### config.mk
export PLATFORM = asap7
export DESIGN_NAME = router_port_credit_buffer_flat
export DESIGN_NICKNAME = d
export VERILOG_FILES = /design/src/rtl/router_port_credit_buffer_if.sv /design/src/rtl/router_port_credit_buffer.sv /design/src/flat_wrapper.sv
export SDC_FILE = /design/constraint.sdc
export NUM_CORES = 2
export LEC_CHECK = 0
export ABC_CLOCK_PERIOD_IN_PS = 968
export BUFFER_PORTS_ARGS = -buffer_cell BUFx3_ASAP7_75t_R
export CAP_MARGIN = 30
export CORE_ASPECT_RATIO = 0.5
export CORE_UTILIZATION = 45
export CORNER = TC
export CTS_CLUSTER_DIAMETER = 20
export DETAILED_ROUTE_END_ITERATION = 12
export GPL_TIMING_DRIVEN = 0
export PLACE_DENSITY = 0.65
export SYNTH_ARGS = -nofsm -noshare
export SYNTH_HDL_FRONTEND = slang
export SYNTH_SLANG_ARGS = --single-unit
### constraint.sdc
# times in ps, capacitances in fF
create_clock -name clk -period 968 [get_ports clk]
set_input_delay 48.4 -clock clk [delete_from_list [all_inputs] [get_ports clk]]
set_output_delay 48.4 -clock clk [all_outputs]
set_load 2 [all_outputs]
### src/rtl/router_port_credit_buffer_if.sv
// Channel, buffer and credit bundle shared by the router port stage and the core.
// slave: the credit buffer side; master: the fabric/core driving it.
interface router_port_credit_buffer_if #(
    parameter int NUM_PORTS  = 5,
    parameter int FLIT_WIDTH = 67
);
    localparam int CHW = FLIT_WIDTH + 1;

    logic [NUM_PORTS*CHW-1:0]        channel_in_ip;
    logic [NUM_PORTS-1:0]            flow_ctrl_out_ip;
    logic [NUM_PORTS*FLIT_WIDTH-1:0] buf_flit;
    logic [NUM_PORTS-1:0]            buf_valid;
    logic [NUM_PORTS-1:0]            buf_ready;
    logic [NUM_PORTS*FLIT_WIDTH-1:0] core_flit;
    logic [NUM_PORTS-1:0]            core_valid;
    logic [NUM_PORTS-1:0]            core_ready;
    logic [NUM_PORTS*CHW-1:0]        channel_out_op;
    logic [NUM_PORTS-1:0]            flow_ctrl_in_op;
    logic                            error;
    logic [2*NUM_PORTS-1:0]          error_status;

    modport slave (
        input  channel_in_ip, buf_ready, core_flit,
        input  core_valid, flow_ctrl_in_op,
        output flow_ctrl_out_ip, buf_flit, buf_valid,
        output core_ready, channel_out_op,
        output error, error_status
    );

    modport master (
        output channel_in_ip, buf_ready, core_flit,
        output core_valid, flow_ctrl_in_op,
        input  flow_ctrl_out_ip, buf_flit, buf_valid,
        input  core_ready, channel_out_op,
        input  error, error_status
    );
endinterface

### src/rtl/router_port_credit_buffer.sv
// Per-port router boundary: inbound FWFT FIFOs with credit return, outbound
// credit counters with a registered channel, sticky per-cause error flags.
// Ports: clk, reset (sync, active-high), bus (router_port_credit_buffer_if.slave).
module router_port_credit_buffer #(
    parameter int NUM_PORTS  = 5,
    parameter int FLIT_WIDTH = 67,
    parameter int DEPTH      = 4,
    parameter int CREDITS    = 4
) (
    input  logic clk,
    input  logic reset,
    router_port_credit_buffer_if.slave bus
);
    localparam int CHW = FLIT_WIDTH + 1;
    localparam int AW  = $clog2(DEPTH);
    localparam int CRW = $clog2(CREDITS + 1);
    localparam logic [AW:0]    FULL = (AW + 1)'(DEPTH);
    localparam logic [CRW-1:0] CMAX = CRW'(CREDITS);

    logic [FLIT_WIDTH-1:0] mem_q [NUM_PORTS][DEPTH];
    logic [AW-1:0]  wp_q  [NUM_PORTS];
    logic [AW-1:0]  wp_d  [NUM_PORTS];
    logic [AW-1:0]  rp_q  [NUM_PORTS];
    logic [AW-1:0]  rp_d  [NUM_PORTS];
    logic [AW:0]    cnt_q [NUM_PORTS];
    logic [AW:0]    cnt_d [NUM_PORTS];
    logic [CRW-1:0] crd_q [NUM_PORTS];
    logic [CRW-1:0] crd_d [NUM_PORTS];
    logic [FLIT_WIDTH-1:0] od_q [NUM_PORTS];
    logic [FLIT_WIDTH-1:0] od_d [NUM_PORTS];
    logic [NUM_PORTS-1:0]  ov_q, ov_d;
    logic [NUM_PORTS-1:0]  fco_q, fco_d;
    logic [2*NUM_PORTS-1:0] err_q, err_d;
    logic                   error_q, error_d;

    logic [NUM_PORTS-1:0] pop_w, push_w, drop_w;
    logic [NUM_PORTS-1:0] send_w, covf_w;

    logic [NUM_PORTS*FLIT_WIDTH-1:0] buf_flit_w;
    logic [NUM_PORTS-1:0]            buf_valid_w;
    logic [NUM_PORTS-1:0]            core_ready_w;
    logic [NUM_PORTS*CHW-1:0]        chan_out_w;

    // Handshake decode; a full FIFO still accepts when its head leaves.
    always_comb begin
        pop_w  = '0;
        push_w = '0;
        drop_w = '0;
        send_w = '0;
        covf_w = '0;
        for (int p = 0; p < NUM_PORTS; p++) begin
            pop_w[p]  = (cnt_q[p] != '0) && bus.buf_ready[p];
            push_w[p] = bus.channel_in_ip[p*CHW+FLIT_WIDTH] &&
                        ((cnt_q[p] != FULL) || pop_w[p]);
            drop_w[p] = bus.channel_in_ip[p*CHW+FLIT_WIDTH] &&
                        (cnt_q[p] == FULL) && !pop_w[p];
            send_w[p] = bus.core_valid[p] && (crd_q[p] != '0);
            covf_w[p] = bus.flow_ctrl_in_op[p] && !send_w[p] &&
                        (crd_q[p] == CMAX);
        end
    end

    always_comb begin
        wp_d  = wp_q;
        rp_d  = rp_q;
        cnt_d = cnt_q;
        crd_d = crd_q;
        od_d  = od_q;
        ov_d  = send_w;
        fco_d = pop_w;
        for (int p = 0; p < NUM_PORTS; p++) begin
            if (push_w[p]) wp_d[p] = wp_q[p] + AW'(1);
            if (pop_w[p])  rp_d[p] = rp_q[p] + AW'(1);
            cnt_d[p] = cnt_q[p] + {{AW{1'b0}}, push_w[p]}
                                - {{AW{1'b0}}, pop_w[p]};
            if (send_w[p]) begin
                od_d[p] = bus.core_flit[p*FLIT_WIDTH +: FLIT_WIDTH];
            end
            unique case ({send_w[p], bus.flow_ctrl_in_op[p]})
                2'b10:   crd_d[p] = crd_q[p] - CRW'(1);
                2'b01:   crd_d[p] = covf_w[p] ? crd_q[p]
                                              : crd_q[p] + CRW'(1);
                default: crd_d[p] = crd_q[p];
            endcase
        end
        err_d   = err_q | {covf_w, drop_w};
        error_d = |err_d;
    end

    // Storage is not reset; clearing the pointers discards its contents.
    always_ff @(posedge clk) begin
        for (int p = 0; p < NUM_PORTS; p++) begin
            if (push_w[p]) begin
                mem_q[p][wp_q[p]] <=
                    bus.channel_in_ip[p*CHW +: FLIT_WIDTH];
            end
        end
    end

    always_ff @(posedge clk) begin
        if (reset) begin
            for (int p = 0; p < NUM_PORTS; p++) begin
                wp_q[p]  <= '0;
                rp_q[p]  <= '0;
                cnt_q[p] <= '0;
                crd_q[p] <= CMAX;
                od_q[p]  <= '0;
            end
            ov_q    <= '0;
            fco_q   <= '0;
            err_q   <= '0;
            error_q <= 1'b0;
        end else begin
            wp_q    <= wp_d;
            rp_q    <= rp_d;
            cnt_q   <= cnt_d;
            crd_q   <= crd_d;
            od_q    <= od_d;
            ov_q    <= ov_d;
            fco_q   <= fco_d;
            err_q   <= err_d;
            error_q <= error_d;
        end
    end

    always_comb begin
        buf_flit_w   = '0;
        buf_valid_w  = '0;
        core_ready_w = '0;
        chan_out_w   = '0;
        for (int p = 0; p < NUM_PORTS; p++) begin
            buf_flit_w[p*FLIT_WIDTH +: FLIT_WIDTH] = mem_q[p][rp_q[p]];
            buf_valid_w[p]  = cnt_q[p] != '0;
            core_ready_w[p] = crd_q[p] != '0;
            chan_out_w[p*CHW +: CHW] = {ov_q[p], od_q[p]};
        end
    end

    assign bus.buf_flit         = buf_flit_w;
    assign bus.buf_valid        = buf_valid_w;
    assign bus.core_ready       = core_ready_w;
    assign bus.channel_out_op   = chan_out_w;
    assign bus.flow_ctrl_out_ip = fco_q;
    assign bus.error_status     = err_q;
    assign bus.error            = error_q;
endmodule

### src/flat_wrapper.sv
// flat-port wrapper written by rule: the top's interface ports become plain ports
module router_port_credit_buffer_flat 
#(
    parameter int NUM_PORTS  = 5,
    parameter int FLIT_WIDTH = 67,
    parameter int DEPTH      = 4,
    parameter int CREDITS    = 4
)
  (clk, reset, bus_channel_in_ip, bus_buf_ready, bus_core_flit, bus_core_valid, bus_flow_ctrl_in_op, bus_flow_ctrl_out_ip, bus_buf_flit, bus_buf_valid, bus_core_ready, bus_channel_out_op, bus_error, bus_error_status);
  router_port_credit_buffer_if #(.NUM_PORTS(NUM_PORTS), .FLIT_WIDTH(FLIT_WIDTH)) bus_i ();
  input  logic clk;
  input  logic reset;
  input wire logic [$bits(bus_i.channel_in_ip)-1:0] bus_channel_in_ip;
  input wire logic [$bits(bus_i.buf_ready)-1:0] bus_buf_ready;
  input wire logic [$bits(bus_i.core_flit)-1:0] bus_core_flit;
  input wire logic [$bits(bus_i.core_valid)-1:0] bus_core_valid;
  input wire logic [$bits(bus_i.flow_ctrl_in_op)-1:0] bus_flow_ctrl_in_op;
  output wire logic [$bits(bus_i.flow_ctrl_out_ip)-1:0] bus_flow_ctrl_out_ip;
  output wire logic [$bits(bus_i.buf_flit)-1:0] bus_buf_flit;
  output wire logic [$bits(bus_i.buf_valid)-1:0] bus_buf_valid;
  output wire logic [$bits(bus_i.core_ready)-1:0] bus_core_ready;
  output wire logic [$bits(bus_i.channel_out_op)-1:0] bus_channel_out_op;
  output wire logic [$bits(bus_i.error)-1:0] bus_error;
  output wire logic [$bits(bus_i.error_status)-1:0] bus_error_status;
  assign bus_i.channel_in_ip = bus_channel_in_ip;
  assign bus_i.buf_ready = bus_buf_ready;
  assign bus_i.core_flit = bus_core_flit;
  assign bus_i.core_valid = bus_core_valid;
  assign bus_i.flow_ctrl_in_op = bus_flow_ctrl_in_op;
  assign bus_flow_ctrl_out_ip = bus_i.flow_ctrl_out_ip;
  assign bus_buf_flit = bus_i.buf_flit;
  assign bus_buf_valid = bus_i.buf_valid;
  assign bus_core_ready = bus_i.core_ready;
  assign bus_channel_out_op = bus_i.channel_out_op;
  assign bus_error = bus_i.error;
  assign bus_error_status = bus_i.error_status;
  router_port_credit_buffer #(.NUM_PORTS(NUM_PORTS), .FLIT_WIDTH(FLIT_WIDTH), .DEPTH(DEPTH), .CREDITS(CREDITS)) u_core (.clk(clk), .reset(reset), .bus(bus_i));
endmodule
After elaboration in Yosys (flattened, before gate mapping). Memories as Yosys holds them, arrays and structs flattened. Index checks and enable logic that the tools add are counted.

Reduce and logical (&&, ||, !) cells: 76. $lt $le $gt $ge: 15. Add/subtract/negate cells: 30. Equal/unequal tests: 30. Bitwise logic cells: 11. Muxes and demuxes: 45.

Operators with widths (count): $mux 268 (5); $mux 67 (15); $bmux 67 s2 (5); $demux 67 s2 (5); $logic_and 1x1->1 (40); $eq 3x3->1 const B (10); $ge 3x3->1 const B (10); $not 2->3 (10); $pmux 3 s2 (5); $reduce_bool 3->1 (10); $add 2x1->2 const B (10); $add 3x1->3 (5); $add 3x1->3 const B (5); $lt 3x1->1 const B (5); $mux 3 (5); $ne 3x3->1 const B (5); $sub 3x1->3 (5); $sub 3x1->3 const B (5); $eq 2x1->1 const B (5); $eq 2x2->1 const B (5); $logic_not 1->1 (10); $ne 2x2->1 const B (5); $or 10x10->10 (1); $reduce_and 2->1 (5); 4 further kinds (16).

Logic and storage cells: 237. Bits in writable memories: 1340. Output and inout port bits: 701. Memories: 1. Register bits: 406.

Memory list: u_core.mem_q (words 5, bits a word 268, read ports 5, clocked after memory_dff 0, wr ports 5, RTL line router_port_credit_buffer.sv:20) `logic [FLIT_WIDTH-1:0] mem_q [NUM_PORTS][DEPTH];`.

Longest topological paths before layout.
Depth after elaboration: 7. Depth in mapped cells: 11.

Worst setup path before layout. OpenSTA, ideal clock, no wires.

Kind: reg-to-reg. Start: register u_core.crd_q[12] (netlist name). End: register u_core.crd_q[14] (netlist name). Slack: 633.8 ps. Stages on the path, launching flop included: 12. Path buffers: 2. Required time: 950.1 ps. Arrival: 316.3 ps. Library setup time: 17.9 ps. Period minus slack after synthesis: 334.2 ps. Path through: DFFHQNx1 > AND2x2 > AO21x1 > BUFx2 > BUFx2 > NAND2x1 > FAx1 > INVx1 > OR3x1 > OA21x2 > NOR2x1 > OR4x1.

Cells in the longest elaborated chain, start to end: 7.

RTL lines: from (decl) (RTL line router_port_credit_buffer.sv:27) `logic [CRW-1:0] crd_q [NUM_PORTS];`; from (signal assigned) (RTL line router_port_credit_buffer.sv:117) `crd_q <= crd_d;`; parallel branches: the longest is 7 deep, another holds $add 3x1->3.

Parallel ways; which one is timed is not known. The select of a mux whose other input is x is not followed. A chain may end at the register's enable or synchronous reset.

Worst setup path after layout.
Start: register u_core.rp_q[1] (netlist name). End: output port bus_buf_flit[324].

Cells in the longest elaborated chain, start to end: 4.

RTL lines: from (decl) (RTL line router_port_credit_buffer.sv:23) `logic [AW-1:0] rp_q [NUM_PORTS];`; from (signal assigned) (RTL line router_port_credit_buffer.sv:115) `rp_q <= rp_d;`; $not 2->3 (implied by the code) (RTL line router_port_credit_buffer.sv:132) `buf_flit_w[p*FLIT_WIDTH +: FLIT_WIDTH] = mem_q[p][rp_q[p]];`; $bmux 67 s2 (RTL line router_port_credit_buffer.sv:132); $mux 67 (implied by the code) (2 in series) (RTL line router_port_credit_buffer.sv:132); to (decl) (RTL line flat_wrapper.sv:19) `output wire logic [$bits(bus_i.buf_flit)-1:0] bus_buf_flit;`.

Every way passes these cells. The select of a mux whose other input is x is not followed.

==> summary.md <==
| Metric | Value |
|---|---|
| Outcome | `complete, no violations` |
| Core area | `2487 um2` |
| Clock Power Share | `0.177` |
| Clk slew on worst S/H paths | `17 ps` |
| P&R area growth vs syn | `32.23%` |
| Hold path startpoint | `bus_channel_in_ip[62]` |
| Post-Syn Nets | `9,446` |
| Finish-stage setup viols | `0` |
| Worst-path maximum fanout | `10` |
| Hold Path Class | `primary input to flip-flop` |
| Vias in the first global route | `84.77k` |
| M3 WL post-DR | `18,320 um` |
| CTS tree | `built` |
| LEAKAGE | `1384 nW` |
| Crit path arrival time | `415 ps` |
| Skew final | `14.28 ps` |
| Synth cell types | `29` |
| Measured slew at the worst slew-check pin | `141.9 ps` |
| N_diodes | `0` |
| DP Area | `1263 um2` |
| P per Cell Area | `7016 nW/um2` |
| Hold depth | `4` |
| IO Pins | `1,393` |
| Hold endpoint | `u_core.mem_q[0][129]` |
| TritonCTS Buffers | `85` |
| Worst setup EP type | `output pin` |
| Post-Syn Area | `1130 um2` |
| Worst reg2reg endpoint | `u_core.crd_q[14]` |
| Sw Ratio | `0.3162` |
| Sequential group share of total power | `0.413` |
| M4 WL | `3856 um` |
| Global-route wire length before repair | `51,810 um` |
| VDD IR max | `2.429 mV` |
| Setup TNS | `0 ps` |
| Slew Limit Fails | `0` |
| Via density | `7.222` |
| Resized cells post-CTS | `0` |
| Post-DP HPWL | `26,690 um` |
| Crit path from | `u_core.rp_q[1]` |
| Period minus WS final | `463.5 ps` |
| Peak Freq | `2158 MHz` |
| Ratio of cells with drive above 1 in the final layout | `0.4819` |
| CTS Root Cell | `BUFx16f` |
| Reg-to-reg setup timing slack | `572 ps` |
| Fraction of registers with async set/reset | `0` |
| DR iter-0 viols | `1,886` |
| Htree depth | `3` |
| Critical path launch point type | `flip-flop` |
| Max layer used | `M7` |
| Required @ worst endpoint | `920 ps` |
| Fin area | `1494 um2` |
| Dpl ws | `578.7 ps` |
| Die ar. | `2728 um2` |
| Unrepaired setup endpoints after global routing | `no` |
| Worst hold margin | `10.68 ps` |
| FP Rows | `130` |
| Gpl congestion | `0.6535` |
| Port Buf Inserts | `1,388` |
| TritonRoute pass-1 iters | `5` |
| Clock Latency Late Sink | `109 ps` |
| Comb power frac | `0.410` |
| Largest net degree at the start of global routing | `28` |
| Slew headroom | `0.5566` |
| Setup Fix Bufs, Post-CTS | `0` |
| Register area share after synthesis | `0.4505` |
| GRT Total Usage | `0.1555` |
| Post-Syn Instances | `8,746` |
| Min setup slack post-route | `504.5 ps` |
| Switching power | `0.003315 W` |
| Final Hold Violating Endpoints | `0` |
| Nets | `13.42k` |
| Die Width | `72.88 um` |
| Final WL | `36,960 um` |
| Syn avg cell area | `0.1292 um2` |
| CTS Buffer Depth | `3` |
| Die Ht | `37.44 um` |
| Clock sink total | `1,746` |
| Reg2reg start | `u_core.crd_q[12]` |
| Initial Utilization | `0.4545` |
| Drt drc | `0` |
| Top FF cell, synth | `DFFHQNx1` |
| Yosys reg bits | `1,746` |
| GR Overflow Total | `0` |
| Vias | `95.19k` |
| Yosys warning count | `2` |
| Worst Setup Path Type | `flip-flop to output pin` |
| M2 WL | `12,160 um` |
| Max_cap viols | `0` |
| Routed Antenna Nets | `0` |
| Tcrit/Tclk final | `0.4788` |
| Avg WL per Cell | `2.804 um` |
| FF-to-FF path depth | `11` |
| Post-layout util | `0.6010` |
| Internal power | `0.007169 W` |
worst max path at each step:
stage | to | slack (ps) | depth (start not counted)
6_report | bus_buf_flit[324] | 505 | 6
3_5_place_dp | u_core.crd_q[14] | 579 | 11
4_1_cts | bus_buf_flit[60] | 492 | 6
2_1_floorplan | u_core.crd_q[14] | 634 | 11
3_3_place_gp | u_core.crd_q[14] | 581 | 11
5_1_grt | bus_buf_flit[60] | 484 | 6
area by class of cell:
cell class	instances	area (um2)
buffer	666	76.12
clock buffer	134	46.09
clock inverter	22	3.193
fill	13060	992.3
inverter	1015	44.43
multi-input combinational	5319	500.6
sequential	1746	509.1
tap	392	11.43
timing repair buffer	3886	303.5
cell usage in the layout (no fill, tap or decap), types with 78 or more instances in the layout:
cell	instances
OA211x2	681
BUFx6f	194
DFFHQNx1	1746
INVx1	1013
OR2x2	78
BUFx2	2866
NOR2x1	1638
AO21x2	605
BUFx24	95
BUFx3	1421
NAND2x1	569
AO21x1	1486
cells in the mapped netlist (4+ instances only):
library cell,count,area (um2)
AND2x2,35,3.062
OR3x1,18,1.575
AO21x1,1486,130.0
OA211x2,681,79.43
DFFHQNx1,1746,509.1
BUFx4f,23,2.683
BUFx2,353,25.73
FAx1,8,1.633
NAND2x1,569,49.78
XNOR2x2,22,3.528
NOR2x1,1638,143.3
XOR2x2,8,1.283
BUFx6f,194,28.29
INVx1,1013,44.31
BUFx3,33,2.887
OR2x2,78,6.823
OAI21x1,71,8.281
OR4x1,6,0.6124
NAND3x1,4,0.6415
AOI21x1,10,1.166
AO21x2,605,61.75
BUFx12f,63,16.53
OA21x2,21,2.143
AND3x1,51,4.461
worst max-delay path, cell delays in order (launching register included):
cell and delay [ps]:
DFFHQNx1 88, INVx1 36, BUFx2 42, BUFx2 38
OA211x2 44, AO21x1 27, BUFx3 23
power by group through the flow:
stage,sequential [W],clock [W],combinational [W]
after global placement,0.00440,0,0.00387
after global routing,0.00438,0.00191,0.00448
after CTS,0.00433,0.00185,0.00424
after floorplan,0.00436,0,0.00292
after detailed placement,0.00441,0,0.00389
final,0.00433,0.00186,0.00430
registers in the layout, summed over array words and instances (netlist names):
register                     cells
u_core.cnt_q                    15
u_core.rp_q                     10
u_core.bus.flow_ctrl_out_ip      5
u_core.bus.error_status         10
u_core.wp_q                     10
u_core.mem_q                  1340
u_core.bus.error                 1
u_core.crd_q                    15
u_core.bus.channel_out_op      335
u_core.ov_q                      5
stage by stage:
stage          power, W  std cells
2_1_floorplan  0.007281       8746
5_1_grt         0.01077      13180
6_report        0.01049      13180
3_5_place_dp   0.008293      10530
4_1_cts         0.01043      12820
3_3_place_gp   0.008276      10530
what timing repair did:
action,4_1_cts,5_1_grt
hold buffers,2138,360
hold endpoints to repair,1723,204
setup endpoints to repair,0,0
logic make-up after synthesis:
kind of cell	Yosys count	synth area share
AOI/OAI and AO/OA	2876	0.2506
xor gates and xnor gates	30	0.004257
adders and majority gates	8	0.001445
buffers and inverters	1681	0.1067
DFF	1746	0.4505
and+or+nand+nor	2405	0.1866
layer usage:
layer | vias up | global-route usage
M1 | 36210 | -
M2 | 51200 | 0.3167
M3 | 6146 | 0.3273
M4 | 1576 | 0.04957
M5 | 42 | 0.06325
M6 | 12 | 0.002448
M7 | - | 0.002197
Note: power is estimated with default switching activity, not from simulation.
